## config.mk

```make
export PLATFORM = asap7
export DESIGN_NAME = pc_unit
export DESIGN_NICKNAME = d
export VERILOG_FILES = /design/src/rtl/pc_unit.sv
export SDC_FILE = /design/constraint.sdc
export NUM_CORES = 1
export LEC_CHECK = 0
export BUFFER_PORTS_ARGS = -buffer_cell BUFx2_ASAP7_75t_R
export CORE_ASPECT_RATIO = 1.1
export CORE_MARGIN = 3
export CORE_UTILIZATION = 36
export CORNER = WC
export DETAILED_ROUTE_END_ITERATION = 7
export HOLD_SLACK_MARGIN = 2.0
export PLACE_DENSITY = 0.59
export SETUP_SLACK_MARGIN = 15.0
export SYNTH_ARGS = -nofsm -noshare
export SYNTH_HDL_FRONTEND = slang
export SYNTH_SLANG_ARGS = --single-unit
```

## constraint.sdc

```tcl
# times in ps, capacitances in fF
create_clock -name clk -period 620 [get_ports clk]
set_input_delay 93 -clock clk [delete_from_list [all_inputs] [get_ports clk]]
set_output_delay 93 -clock clk [all_outputs]
set_load 3 [all_outputs]
```

## src/rtl/pc_unit.sv

```systemverilog
// -----------------------------------------------------------------------------
// pc_unit -- 16-bit program counter stage for the CS385 CPU.
//
// Holds the fetch address and computes the next one. The candidates are a
// sequential increment, a PC-relative branch and an absolute jump. A
// three-state control FSM (BOOT, RUN, HALTED) sequences start-up and halt.
// The pc output drives instruction memory and the IF/ID pipeline register.
//
// Parameters:
//   INC        sequential increment in bytes (16-bit instructions, byte
//              addressed)
//   RESET_VEC  PC value loaded by reset; bit 0 must be 0
//
// Ports:
//   clk          in   1   system clock, rising edge
//   rst_n        in   1   asynchronous active-low reset
//   stall        in   1   hold PC this cycle (hazard / memory wait)
//   halt         in   1   enter HALTED (HALT opcode decoded)
//   jump         in   1   load jump_target
//   jump_target  in  16   absolute target, bit 0 forced to 0
//   br_taken     in   1   take PC-relative branch
//   br_offset    in   8   signed branch offset in instruction words
//   pc           out 16   current fetch address (registered)
//   pc_plus      out 16   pc + INC (combinational, mod 2^16)
//   valid        out  1   pc is a valid fetch address (registered)
//   halted       out  1   FSM is in HALTED (registered)
//   link         out 16   return address of the last accepted jump
//                         (only when PC_LINK_EN is defined)
//
// Configuration macro: PC_LINK_EN adds the link register and link port.
// -----------------------------------------------------------------------------
module pc_unit #(
    parameter logic [15:0] INC       = 16'd2,
    parameter logic [15:0] RESET_VEC = 16'h0000
) (
    input  logic        clk,
    input  logic        rst_n,
    input  logic        stall,
    input  logic        halt,
    input  logic        jump,
    input  logic [15:0] jump_target,
    input  logic        br_taken,
    input  logic [7:0]  br_offset,
    output logic [15:0] pc,
    output logic [15:0] pc_plus,
    output logic        valid,
`ifdef PC_LINK_EN
    output logic [15:0] link,
`endif
    output logic        halted
);

    typedef enum logic [1:0] {
        ST_BOOT   = 2'd0,
        ST_RUN    = 2'd1,
        ST_HALTED = 2'd2
    } state_t;

    state_t      state;
    logic [15:0] jump_pc;
    logic [15:0] br_pc;

    // All sums are 16 bits wide; carry out is dropped so wrap-around is silent.
    assign pc_plus = pc + INC;

    // Mask rather than slice so the ignored bit 0 is still consumed.
    assign jump_pc = jump_target & 16'hFFFE;

    // Offset is in instruction words: sign-extend, then scale by two bytes.
    assign br_pc = pc_plus + {{7{br_offset[7]}}, br_offset, 1'b0};

    // NOTE: sequential state uses non-blocking assignments so every register
    // samples the pre-edge values of its neighbours, matching real flops.
    always_ff @(posedge clk or negedge rst_n) begin
        if (!rst_n) begin
            state  <= ST_BOOT;
            pc     <= RESET_VEC;
            valid  <= 1'b0;
            halted <= 1'b0;
`ifdef PC_LINK_EN
            link   <= 16'h0000;
`endif
        end else begin
            case (state)
                // One settling cycle after reset; requests are ignored here.
                ST_BOOT: begin
                    state <= ST_RUN;
                    valid <= 1'b1;
                end

                // Priority: halt > stall > jump > branch > increment.
                ST_RUN: begin
                    if (halt) begin
                        state  <= ST_HALTED;
                        valid  <= 1'b0;
                        halted <= 1'b1;
                    end else if (stall) begin
                        // Same address is re-fetched. A redirect arriving
                        // during a stall must be held by its requester.
                        pc <= pc;
                    end else if (jump) begin
                        pc <= jump_pc;
`ifdef PC_LINK_EN
                        link <= pc_plus;
`endif
                    end else if (br_taken) begin
                        pc <= br_pc;
                    end else begin
                        pc <= pc_plus;
                    end
                end

                // Frozen until reset; no input can leave this state.
                ST_HALTED: begin
                    state <= ST_HALTED;
                end

                default: begin
                    state  <= ST_BOOT;
                    valid  <= 1'b0;
                    halted <= 1'b0;
                end
            endcase
        end
    end

endmodule

```

==> metrics.cfg, run 1 <==
[drt]
viasPerCell=6.32
dr.pass1.iters=4
wl_per_cell_um=2.02
m4_length_um=118
wl_m3_um=431
wl_m2_um=334
initialDrtViolationCount=43
vias=2924
totalWireLength_um=935
drtAntennaViolNets=0
drc_errors=0

[pwr]
p_int_mw=0.210
p_leak_nw=463
power_switching_mw=0.166
p_per_area_mw_per_mm2=8510
clkPwrFrac_pct=4.2
swShare_pct=44.1
p_total_mw=0.376
p_comb_share_pct=79.1
ir_worst_vdd_mv=1.82
seqPwrFrac_pct=16.7

[floorplan]
fp-row-count=36
core_um2=88.2
start_util_pct=37.4
die-area_um2=242
die_h_um=16.0
io_pins=64
die_width_um=15.1

[place]
hpwl_um=762
preCtsSetupSlack_ps=-47.6
gp_congestion=0.564
placed_cell_area_um2=41.7
io_buffers=60

[yosys]
synth.most_common_cell=INVx1
synthTopCellsByCount=INVx1, XNOR2x2
ys_seq_area_share_pct=21.8
yosys.area.top_type=DFFASRHQNx1
syn_area_um2=33.0
yosysTopAreaCellShare_pct=21.8
yosysWarnings=1
synthFlopType=DFFASRHQNx1
ys_types=39
async_reset_ff_share_pct=100
synth.area.top_cells=DFFASRHQNx1, XNOR2x2, AO21x1
synth_cells=274
ys_seq_elements=19
synth_area_per_cell_um2=0.120

[sta]
fin_worst_skew_ps=7.03
slew_headroom_pct=39.5
min_period_ps=677
maxSlewViolCount=0
fmax_mhz=1480
rsz0062_at_grt=true
hold_violations=0
setup_slack_ps=-57.1
fin_crit_sh_pct=109
worst-slew-pin-transition_ps=194
setup_viol=14

[worst_setup_path]
cp.arrival_ps=584
crit_end=pc_plus[15]
crit_fanout=2
worstRegToRegCells=12
endpoint_kind=primary output
r2r_slack_ps=-45
required_ps=527
regToRegStartpoint=pc[1]
r2r_end=pc[10]
path_class=flop to primary output
start_kind=flop
startpoint=pc[2]

[global_routing]
grt_pass1_wl_um=1420
gr-total-overflow=0
grt_max_degree=20
grt_pass1_vias=2749
grt_use_total_pct=4.49

[clock_network]
cts_buffers=3
cts-root-buf=BUFx2
clock_latency_ps=75
cts_hold_buf=0
cts_buffer_depth=2
path_clk_slew_ps=64
cts_tree=built
h-tree-depth=1
cts.sinks=19

[min_path]
worstHoldPathType=primary input to asynchronous set/reset pin

[outcome]
outcome=finished with violations
violations=negative setup slack

[cells_and_area]
drive_gt1_share_pct=52.2
fillers=509
area_growth_pct=33.8
fin_area_um2=44.1
n_antenna_cell=0
fin_nets=424

[run]
drv_cap=0

[worst min path at each step]
stage          endpoint  slack, ps  depth (start not counted)
2_1_floorplan    halted         65                          0
3_3_place_gp      valid        106                          2
3_5_place_dp      valid        108                          2
4_1_cts           pc[7]         29                          1
5_1_grt          pc[11]         26                          1
6_report         pc[11]         22                          1
[cell families (layout without fill, tap and decap cells)]
group,after synthesis,count (layout),share of synthesized area (%)
adders and majority gates,3,3,1.64
other,2,21,0.265
AOI/OAI and AO/OA,66,66,23.1
DFF,19,19,21.8
and+or+nand+nor,97,97,29.0
xor gates and xnor gates,28,28,13.7
buffers and inverters,59,157,10.4
[power by group through the flow]
stage | registers (mW) | clock network, mW | logic [mW]
after detailed placement | 0.0636 | 0 | 0.278
after CTS | 0.0620 | 0.0157 | 0.293
after global placement | 0.0633 | 0 | 0.277
after floorplan | 0.0611 | 0 | 0.209
after global routing | 0.0642 | 0.0165 | 0.313
final | 0.0629 | 0.0156 | 0.297
[layout make-up]
cell class,count,area (µm²),area share [%]
Multi-Input combinational cell,194,22.5,51.1
Timing Repair Buffer,116,9.30,21.1
Sequential cell,19,7.20,16.3
Tap cell,72,2.10,4.76
Inverter,37,1.76,4.00
Tie cell,21,0.919,2.08
Clock buffer,3,0.219,0.496
Clock inverter,1,0.0875,0.198
[critical path: stages, from the launching register on]
cell         delay (ps)
DFFASRHQNx1         106
OR5x1                85
OR5x1                83
BUFx6f               32
OR4x1                63
BUFx3                35
NOR2x1               16
XNOR2x2              59
BUFx6f               30
[sequential cells by signal, indices dropped and copies added (netlist names)]
register,cells
pc,15
state,2
halted,1
valid,1
[through the flow]
stage               utilization [%]  TNS [ps]  cells  hold slack [ps]
floorplan                         -      -587    293             64.8
global placement               47.3      -206    444              106
detailed placement             47.3      -231    444              108
CTS                            49.1      -471    458             29.1
global route                   50.0      -749    463             25.9
finish                         50.0      -395    463             22.4
[per-layer routing]
metal / up-vias / part of all wire (%) / GRT usage, %
M4: 39 / 13 / 2.77
M3: 153 / 46 / 8.52
M5: 0 / 5.6 / 1.73
M7: - / 0 / 0
M2: 1586 / 36 / 8.95
M6: 0 / 0 / 0
M1: 1146 / - / -
[repair_timing]
item                                   in CTS  in global routing
setup buffers                              11                  6
setup endpoints to repair                  18                 20
endpoints found under the hold margin       0                  0
resized for setup                          19                 15
pin swaps                                  15                 15
[cells in the final DEF, fill, tap and decap left out, types with 3 or more instances in the layout]
cell         count
AO21x1          17
OR2x2            6
NAND3x1          3
OR5x1            6
OR4x1            7
DFFASRHQNx1     19
AND4x1           7
XOR2x2           3
AO22x1           4
AND3x1           9
BUFx2           97
AND2x2           7
OA211x2          6
TIEHIx1         19
INVx1           29
NAND2x1         18
INVx2            6
NOR2x1          10
OAI21x1          6
OA21x2          16
XNOR2x2         24
AO31x2           3
BUFx3           12
OR3x1           16
OA22x2           3
BUFx6f           8
No activity file was read; power rests on OpenSTA's default activity.
==> inputs of run 2 (changes only) <==
--- a/config.mk
+++ b/config.mk
@@ -6,14 +6,17 @@
 export NUM_CORES = 1
 export LEC_CHECK = 0
 export BUFFER_PORTS_ARGS = -buffer_cell BUFx2_ASAP7_75t_R
+export CELL_PAD_IN_SITES_DETAIL_PLACEMENT = 2
+export CELL_PAD_IN_SITES_GLOBAL_PLACEMENT = 2
 export CORE_ASPECT_RATIO = 1.1
 export CORE_MARGIN = 3
-export CORE_UTILIZATION = 36
+export CORE_UTILIZATION = 31
 export CORNER = WC
 export DETAILED_ROUTE_END_ITERATION = 7
 export HOLD_SLACK_MARGIN = 2.0
-export PLACE_DENSITY = 0.59
+export PLACE_DENSITY = 0.77
 export SETUP_SLACK_MARGIN = 15.0
 export SYNTH_ARGS = -nofsm -noshare
 export SYNTH_HDL_FRONTEND = slang
 export SYNTH_SLANG_ARGS = --single-unit
+export TNS_END_PERCENT = 20
==> run 2 against run 1 <==
The run still ends with negative setup slack unresolved. Sequential power down 1%. Die area up 9.8%. Hold slack better by 7.0 ps. Critical path type is now flop to flop.
==> metrics.cfg, run 2 (synthesis results as in run 1) <==
[outcome]
outcome=finished with violations  ; unchanged
violations=negative setup slack  ; unchanged

[cells_and_area]
fin_area_um2=44.6  ; was 44.1 µm²
reg_top3=pc: 15 flops, state: 2 flops  ; unchanged
fillers=729  ; was 509
final-seq-area_um2=7.20  ; unchanged
largest-register=pc  ; unchanged
largest_reg_flops=15  ; unchanged
area_growth_pct=35.3  ; was 33.8%
fin_nets=429  ; was 424
n_antenna_cell=0  ; unchanged
multi_input_area_um2=22.2  ; was 22.5 µm²
finalCoreUtilization_pct=43.3  ; was 50.0%
final_common_cell=BUFx2  ; unchanged
final_cell_mix=BUFx2, INVx1, XNOR2x2  ; unchanged
drive_gt1_share_pct=51.5  ; was 52.2%

[sta]
setup_slack_ps=-63.1  ; was -57.1 ps
rsz0062_at_grt=true  ; unchanged
maxSlewViolCount=0  ; unchanged
fmax_mhz=1460  ; was 1480 MHz
hold_violations=0  ; unchanged
slew_headroom_pct=53.9  ; was 39.5%
fin_crit_sh_pct=110  ; was 109%
setup_tns_ps=-633  ; was -395 ps
min_period_ps=683  ; was 677 ps
worst-slew-pin-transition_ps=147  ; was 194 ps
fin_worst_skew_ps=6.83  ; was 7.03 ps
setup_viol=16  ; was 14

[clock_network]
cts_tree=built  ; unchanged
path_clk_slew_ps=53  ; was 64 ps
cts.sinks=19  ; unchanged
cts-root-buf=BUFx2  ; unchanged
h-tree-depth=1  ; unchanged
clock_latency_ps=71  ; was 75 ps
cts_hold_buf=0  ; unchanged
cts_buffer_depth=2  ; unchanged
cts_buffers=3  ; unchanged

[drt]
wl_per_cell_um=2.20  ; was 2.02 µm
drc_errors=0  ; unchanged
wl_m2_um=364  ; was 334 µm
wl_m3_um=496  ; was 431 µm
m4_length_um=117  ; was 118 µm
vias=2957  ; was 2,924
drtAntennaViolNets=0  ; unchanged
dr.pass1.iters=4  ; unchanged
viasPerCell=6.24  ; was 6.32
totalWireLength_um=1040  ; was 935 µm
initialDrtViolationCount=94  ; was 43

[floorplan]
start_util_pct=32.0  ; was 37.4%
core_um2=103  ; was 88.2 µm²
fp-row-count=39  ; was 36
die-area_um2=266  ; was 242 µm²
die_width_um=15.8  ; was 15.1 µm
die_h_um=16.8  ; was 16.0 µm
io_pins=64  ; unchanged

[place]
io_buffers=60  ; unchanged
gp_congestion=0.573  ; was 0.564
hpwl_um=866  ; was 762 µm
placed_cell_area_um2=42.4  ; was 41.7 µm²
preCtsSetupSlack_ps=-57.0  ; was -47.6 ps

[global_routing]
grt_pass1_vias=3030  ; was 2,749
gr-total-overflow=0  ; unchanged
grt_use_total_pct=4.62  ; was 4.49%
grt_pass1_wl_um=1580  ; was 1420 µm
grt_max_degree=20  ; unchanged

[pwr]
p_leak_nw=470  ; was 463 nW
p_total_mw=0.381  ; was 0.376 mW
p_per_area_mw_per_mm2=8530  ; was 8510 mW/mm²
ir_worst_vdd_mv=1.94  ; was 1.82 mV

[worst_setup_path]
crit_fanout=7  ; was 2
endpoint_kind=flop  ; was primary output
required_ps=660  ; was 527 ps
critPathSlowestCell=DFFASRHQNx1  ; unchanged
crit_top_cell=FAx1
start_kind=flop  ; unchanged
path_buf_inv=2  ; was 3
cpLargestDelayFamily=compound AO/OA/AOI/OAI gates  ; was simple AND/OR/NAND/NOR gates
max_stage_delay_ps=108  ; was 106 ps
regToRegStartpoint=pc[1]  ; unchanged
crit_path_cell_trace=BUFx3, XOR2x2, INVx2, FAx1, FAx1, MAJx2, AO221x1, AO21x2, OR5x1, AO21x1, AND3x1, OAI22x1  ; was OR5x1, OR5x1, BUFx6f, OR4x1, BUFx3, NOR2x1, XNOR2x2, BUFx6f
cp.arrival_ps=723  ; was 584 ps
startpoint=pc[1]  ; was pc[2]
path_class=flop to flop  ; was flop to primary output

[run]
drv_cap=0  ; unchanged

[min_path]
worstHoldPathType=primary input to asynchronous set/reset pin  ; unchanged

run 2: path summary, 6_finish.rpt:
| path | cells past startpoint | to | slack, ps |
|---|---|---|---|
| worst min-delay path | 1 | pc[11] | 29 |
| worst min register to register | 2 | valid | 108 |
| min in group clk | 3 | pc[10] | 47 |
| worst max register to register | 12 | pc[10] | -63 |
| max in group asynchronous | 1 | pc[9] | 550 |
| worst max-delay path | 12 | pc[10] | -63 |
run 2: cell type report:
type                    count  area share, %
multi-input cells         194           49.9
repair buffers            121           22.2
flip-flops and latches     19           16.1
well taps                  78           5.10
inverters                  37           3.96
tie cells                  21           2.06
clock buffers               4          0.654
run 2: layer usage:
metal / global-route usage [%] / vias to the layer above / part of all wire, %
M1: - / 1155 / -
M2: 8.72 / 1655 / 35
M3: 9.24 / 109 / 48
M4: 2.60 / 38 / 11
M5: 1.98 / 0 / 6.0
M6: 0 / 0 / 0
M7: 0 / - / 0
run 2: stage by stage:
step                      cells  hold slack (ps)
after floorplan             293             64.8
after global placement      456              106
after detailed placement    456              110
after CTS                   470             33.8
after global routing        474             29.7
final                       474             29.4
run 2: timing repair:
action | 4_1_cts | 5_1_grt
gates cloned | 0 | 0
setup buffers | 10 | 4
setup endpoints to repair | 18 | 20
endpoints found under the hold margin | 0 | 0
gates resized for setup | 21 | 15
pin swaps | 16 | 13
run 2: power breakdown:
group / internal [mW] / switching [mW] / total, mW
Sequential: 0.0492 / 0.0128 / 0.0621
Clock: 0.00512 / 0.00949 / 0.0146
Combinational: 0.159 / 0.144 / 0.304
Total: 0.214 / 0.166 / 0.381
==> inputs of run 3 (changes only) <==
--- a/config.mk
+++ b/config.mk
@@ -10,11 +10,11 @@
 export CELL_PAD_IN_SITES_GLOBAL_PLACEMENT = 2
 export CORE_ASPECT_RATIO = 1.1
 export CORE_MARGIN = 3
-export CORE_UTILIZATION = 31
+export CORE_UTILIZATION = 36
 export CORNER = WC
 export DETAILED_ROUTE_END_ITERATION = 7
 export HOLD_SLACK_MARGIN = 2.0
-export PLACE_DENSITY = 0.77
+export PLACE_DENSITY = 0.84
 export SETUP_SLACK_MARGIN = 15.0
 export SYNTH_ARGS = -nofsm -noshare
 export SYNTH_HDL_FRONTEND = slang
==> constraint.sdc (replaced) <==
# times in ps, capacitances in fF
create_clock -name clk -period 840 [get_ports clk]
set_input_delay 126 -clock clk [delete_from_list [all_inputs] [get_ports clk]]
set_output_delay 126 -clock clk [all_outputs]
set_load 3 [all_outputs]
==> run 3 against run 2 <==
Critical endpoint is now pc_plus[15]. Combinational power decreased by 42%. The run now ends clean. Cell count decreased by 14%. Clock-buffer cell count unchanged. Highest routed layer unchanged. Largest power group unchanged. Clock power down 27%. First-iteration DRC count fell by 45%.
==> metrics.cfg, run 3 (synthesis results as in run 1) <==
[outcome]
outcome=finished clean  ; was finished with violations

[sta]
min_period_ps=798
setup_viol=0  ; was 16
rsz0062_at_grt=false  ; was true
setup_tns_ps=0  ; was -633 ps
slew_headroom_pct=15.6  ; was 53.9%
worst-slew-pin-transition_ps=270  ; was 147 ps
fin_crit_sh_pct=95.0
fmax_mhz=1250
hold_violations=0  ; unchanged
maxSlewViolCount=0  ; unchanged
hold_slack_ps=63.4  ; was 29.4 ps
fin_worst_skew_ps=6.45  ; was 6.83 ps

[pwr]
p_per_area_mw_per_mm2=6200  ; was 8530 mW/mm²
p_leak_nw=362  ; was 470 nW
p_total_mw=0.241  ; was 0.381 mW
ir_worst_vdd_mv=1.14  ; was 1.94 mV

[cells_and_area]
reg_top3=pc: 15 flops, state: 2 flops  ; unchanged
finalCoreUtilization_pct=44.1  ; was 43.3%
final_common_cell=BUFx2  ; unchanged
final_cell_mix=BUFx2, INVx1, XNOR2x2  ; unchanged
area_growth_pct=17.9  ; was 35.3%
drive_gt1_share_pct=41.4  ; was 51.5%
largest-register=pc  ; unchanged
fin_nets=369  ; was 429
n_antenna_cell=0  ; unchanged
fin_area_um2=38.9  ; was 44.6 µm²
largest_reg_flops=15  ; unchanged

[global_routing]
grt_use_total_pct=4.77  ; was 4.62%
grt_pass1_wl_um=1500  ; was 1580 µm
grt_pass1_vias=2752  ; was 3,030
grt_max_degree=23  ; was 20
gr-total-overflow=0  ; unchanged

[drt]
initialDrtViolationCount=52  ; was 94
drc_errors=0  ; unchanged
totalWireLength_um=993  ; was 1040 µm
dr.pass1.iters=4  ; unchanged
drtAntennaViolNets=0  ; unchanged
vias=2699  ; was 2,957
wl_per_cell_um=2.43  ; was 2.20 µm
viasPerCell=6.62  ; was 6.24

[clock_network]
cts_setup_buffers=0  ; was 10
cts_hold_buf=0  ; unchanged
h-tree-depth=1  ; unchanged
clock_latency_ps=70  ; was 71 ps
cts-root-buf=BUFx2  ; unchanged
cts_buffers=3  ; unchanged
cts.sinks=19  ; unchanged
cts_buffer_depth=2  ; unchanged
cts-resized-gates=0  ; was 21
cts_tree=built  ; unchanged
path_clk_slew_ps=56  ; was 53 ps

[place]
gp_congestion=0.551  ; was 0.573
hpwl_um=797  ; was 866 µm
placed_cell_area_um2=38.6  ; was 42.4 µm²
io_buffers=60  ; unchanged

[worst_setup_path]
path_class=flop to primary output  ; was flop to flop
worstRegToRegCells=11  ; was 12
r2r_end=pc[10]  ; unchanged
crit_top_cell=OR5x1  ; was FAx1
required_ps=714  ; was 660 ps
start_kind=flop  ; unchanged
max_stage_delay_ps=132  ; was 108 ps
r2r_slack_ps=95  ; was -63 ps
crit_fanout=8  ; was 7
regToRegStartpoint=pc[2]  ; was pc[1]
endpoint_kind=primary output  ; was flop
cp.arrival_ps=672  ; was 723 ps
crit_path_cell_trace=OR5x1, OR5x1, OR4x1, NOR2x1, XNOR2x2, BUFx2  ; was BUFx3, XOR2x2, INVx2, FAx1, FAx1, MAJx2, AO221x1, AO21x2, OR5x1, AO21x1, AND3x1, OAI22x1
critPathSlowestCell=DFFASRHQNx1  ; unchanged

[floorplan]
io_pins=64  ; unchanged
die_width_um=15.1  ; was 15.8 µm
start_util_pct=37.4  ; was 32.0%
fp-row-count=36  ; was 39
core_um2=88.2  ; was 103 µm²
die-area_um2=242  ; was 266 µm²
die_h_um=16.0  ; was 16.8 µm

[min_path]
worstHoldPathType=primary input to asynchronous set/reset pin  ; unchanged

[run]
drv_cap=0  ; unchanged

## run 3: per-layer routing
layer	track usage (%)	wire length, µm	share of wire (%)
M2	8.66	337	34
M3	9.80	484	49
M4	2.76	108	11
M5	2.00	62	6.2
M6	0	0	0
M7	0	0	0
## run 3: report_power, final
part	switching, mW	internal (mW)	leakage [nW]	total (mW)
clock network	0.00688	0.00378	3.77	0.0107
logic	0.0903	0.0865	309	0.177
registers	0.0167	0.0364	49.1	0.0532
## run 3: metrics by stage
| step | cells | setup WS [ps] |
|---|---|---|
| 6_report | 408 | 42.0 |
| 2_1_floorplan | 293 | 99.5 |
| 4_1_cts | 408 | 41.0 |
| 3_3_place_gp | 404 | 112 |
| 5_1_grt | 408 | 22.7 |
| 3_5_place_dp | 404 | 97.6 |
## run 3: final cells by class
cell class | instances | area, µm²
Clock buffer | 4 | 0.292
Multi-Input combinational cell | 194 | 22.2
Timing Repair Buffer | 61 | 4.45
Sequential cell | 19 | 7.20
Tie cell | 21 | 0.919
Inverter | 37 | 1.68
Tap cell | 72 | 2.10
Fill cell | 626 | 49.3
## run 3: worst max-delay path: cells and delay by family, from the launching register on
family / cells / cell delay (ps)
simple gates: 4 / 359
flops: 1 / 132
xor+xnor: 1 / 64
buf+inv: 1 / 42
## run 3: worst max-delay path by stage
stage	startpoint	end	slack, ps	cells past startpoint
after floorplan	pc[1]	pc[10]	100	13
after global placement	pc[2]	pc[10]	112	11
final	pc[4]	pc_plus[15]	42	6
after global routing	pc[4]	pc_plus[15]	23	6
after detailed placement	pc[1]	pc[10]	98	11
after CTS	pc[1]	pc_plus[15]	41	6
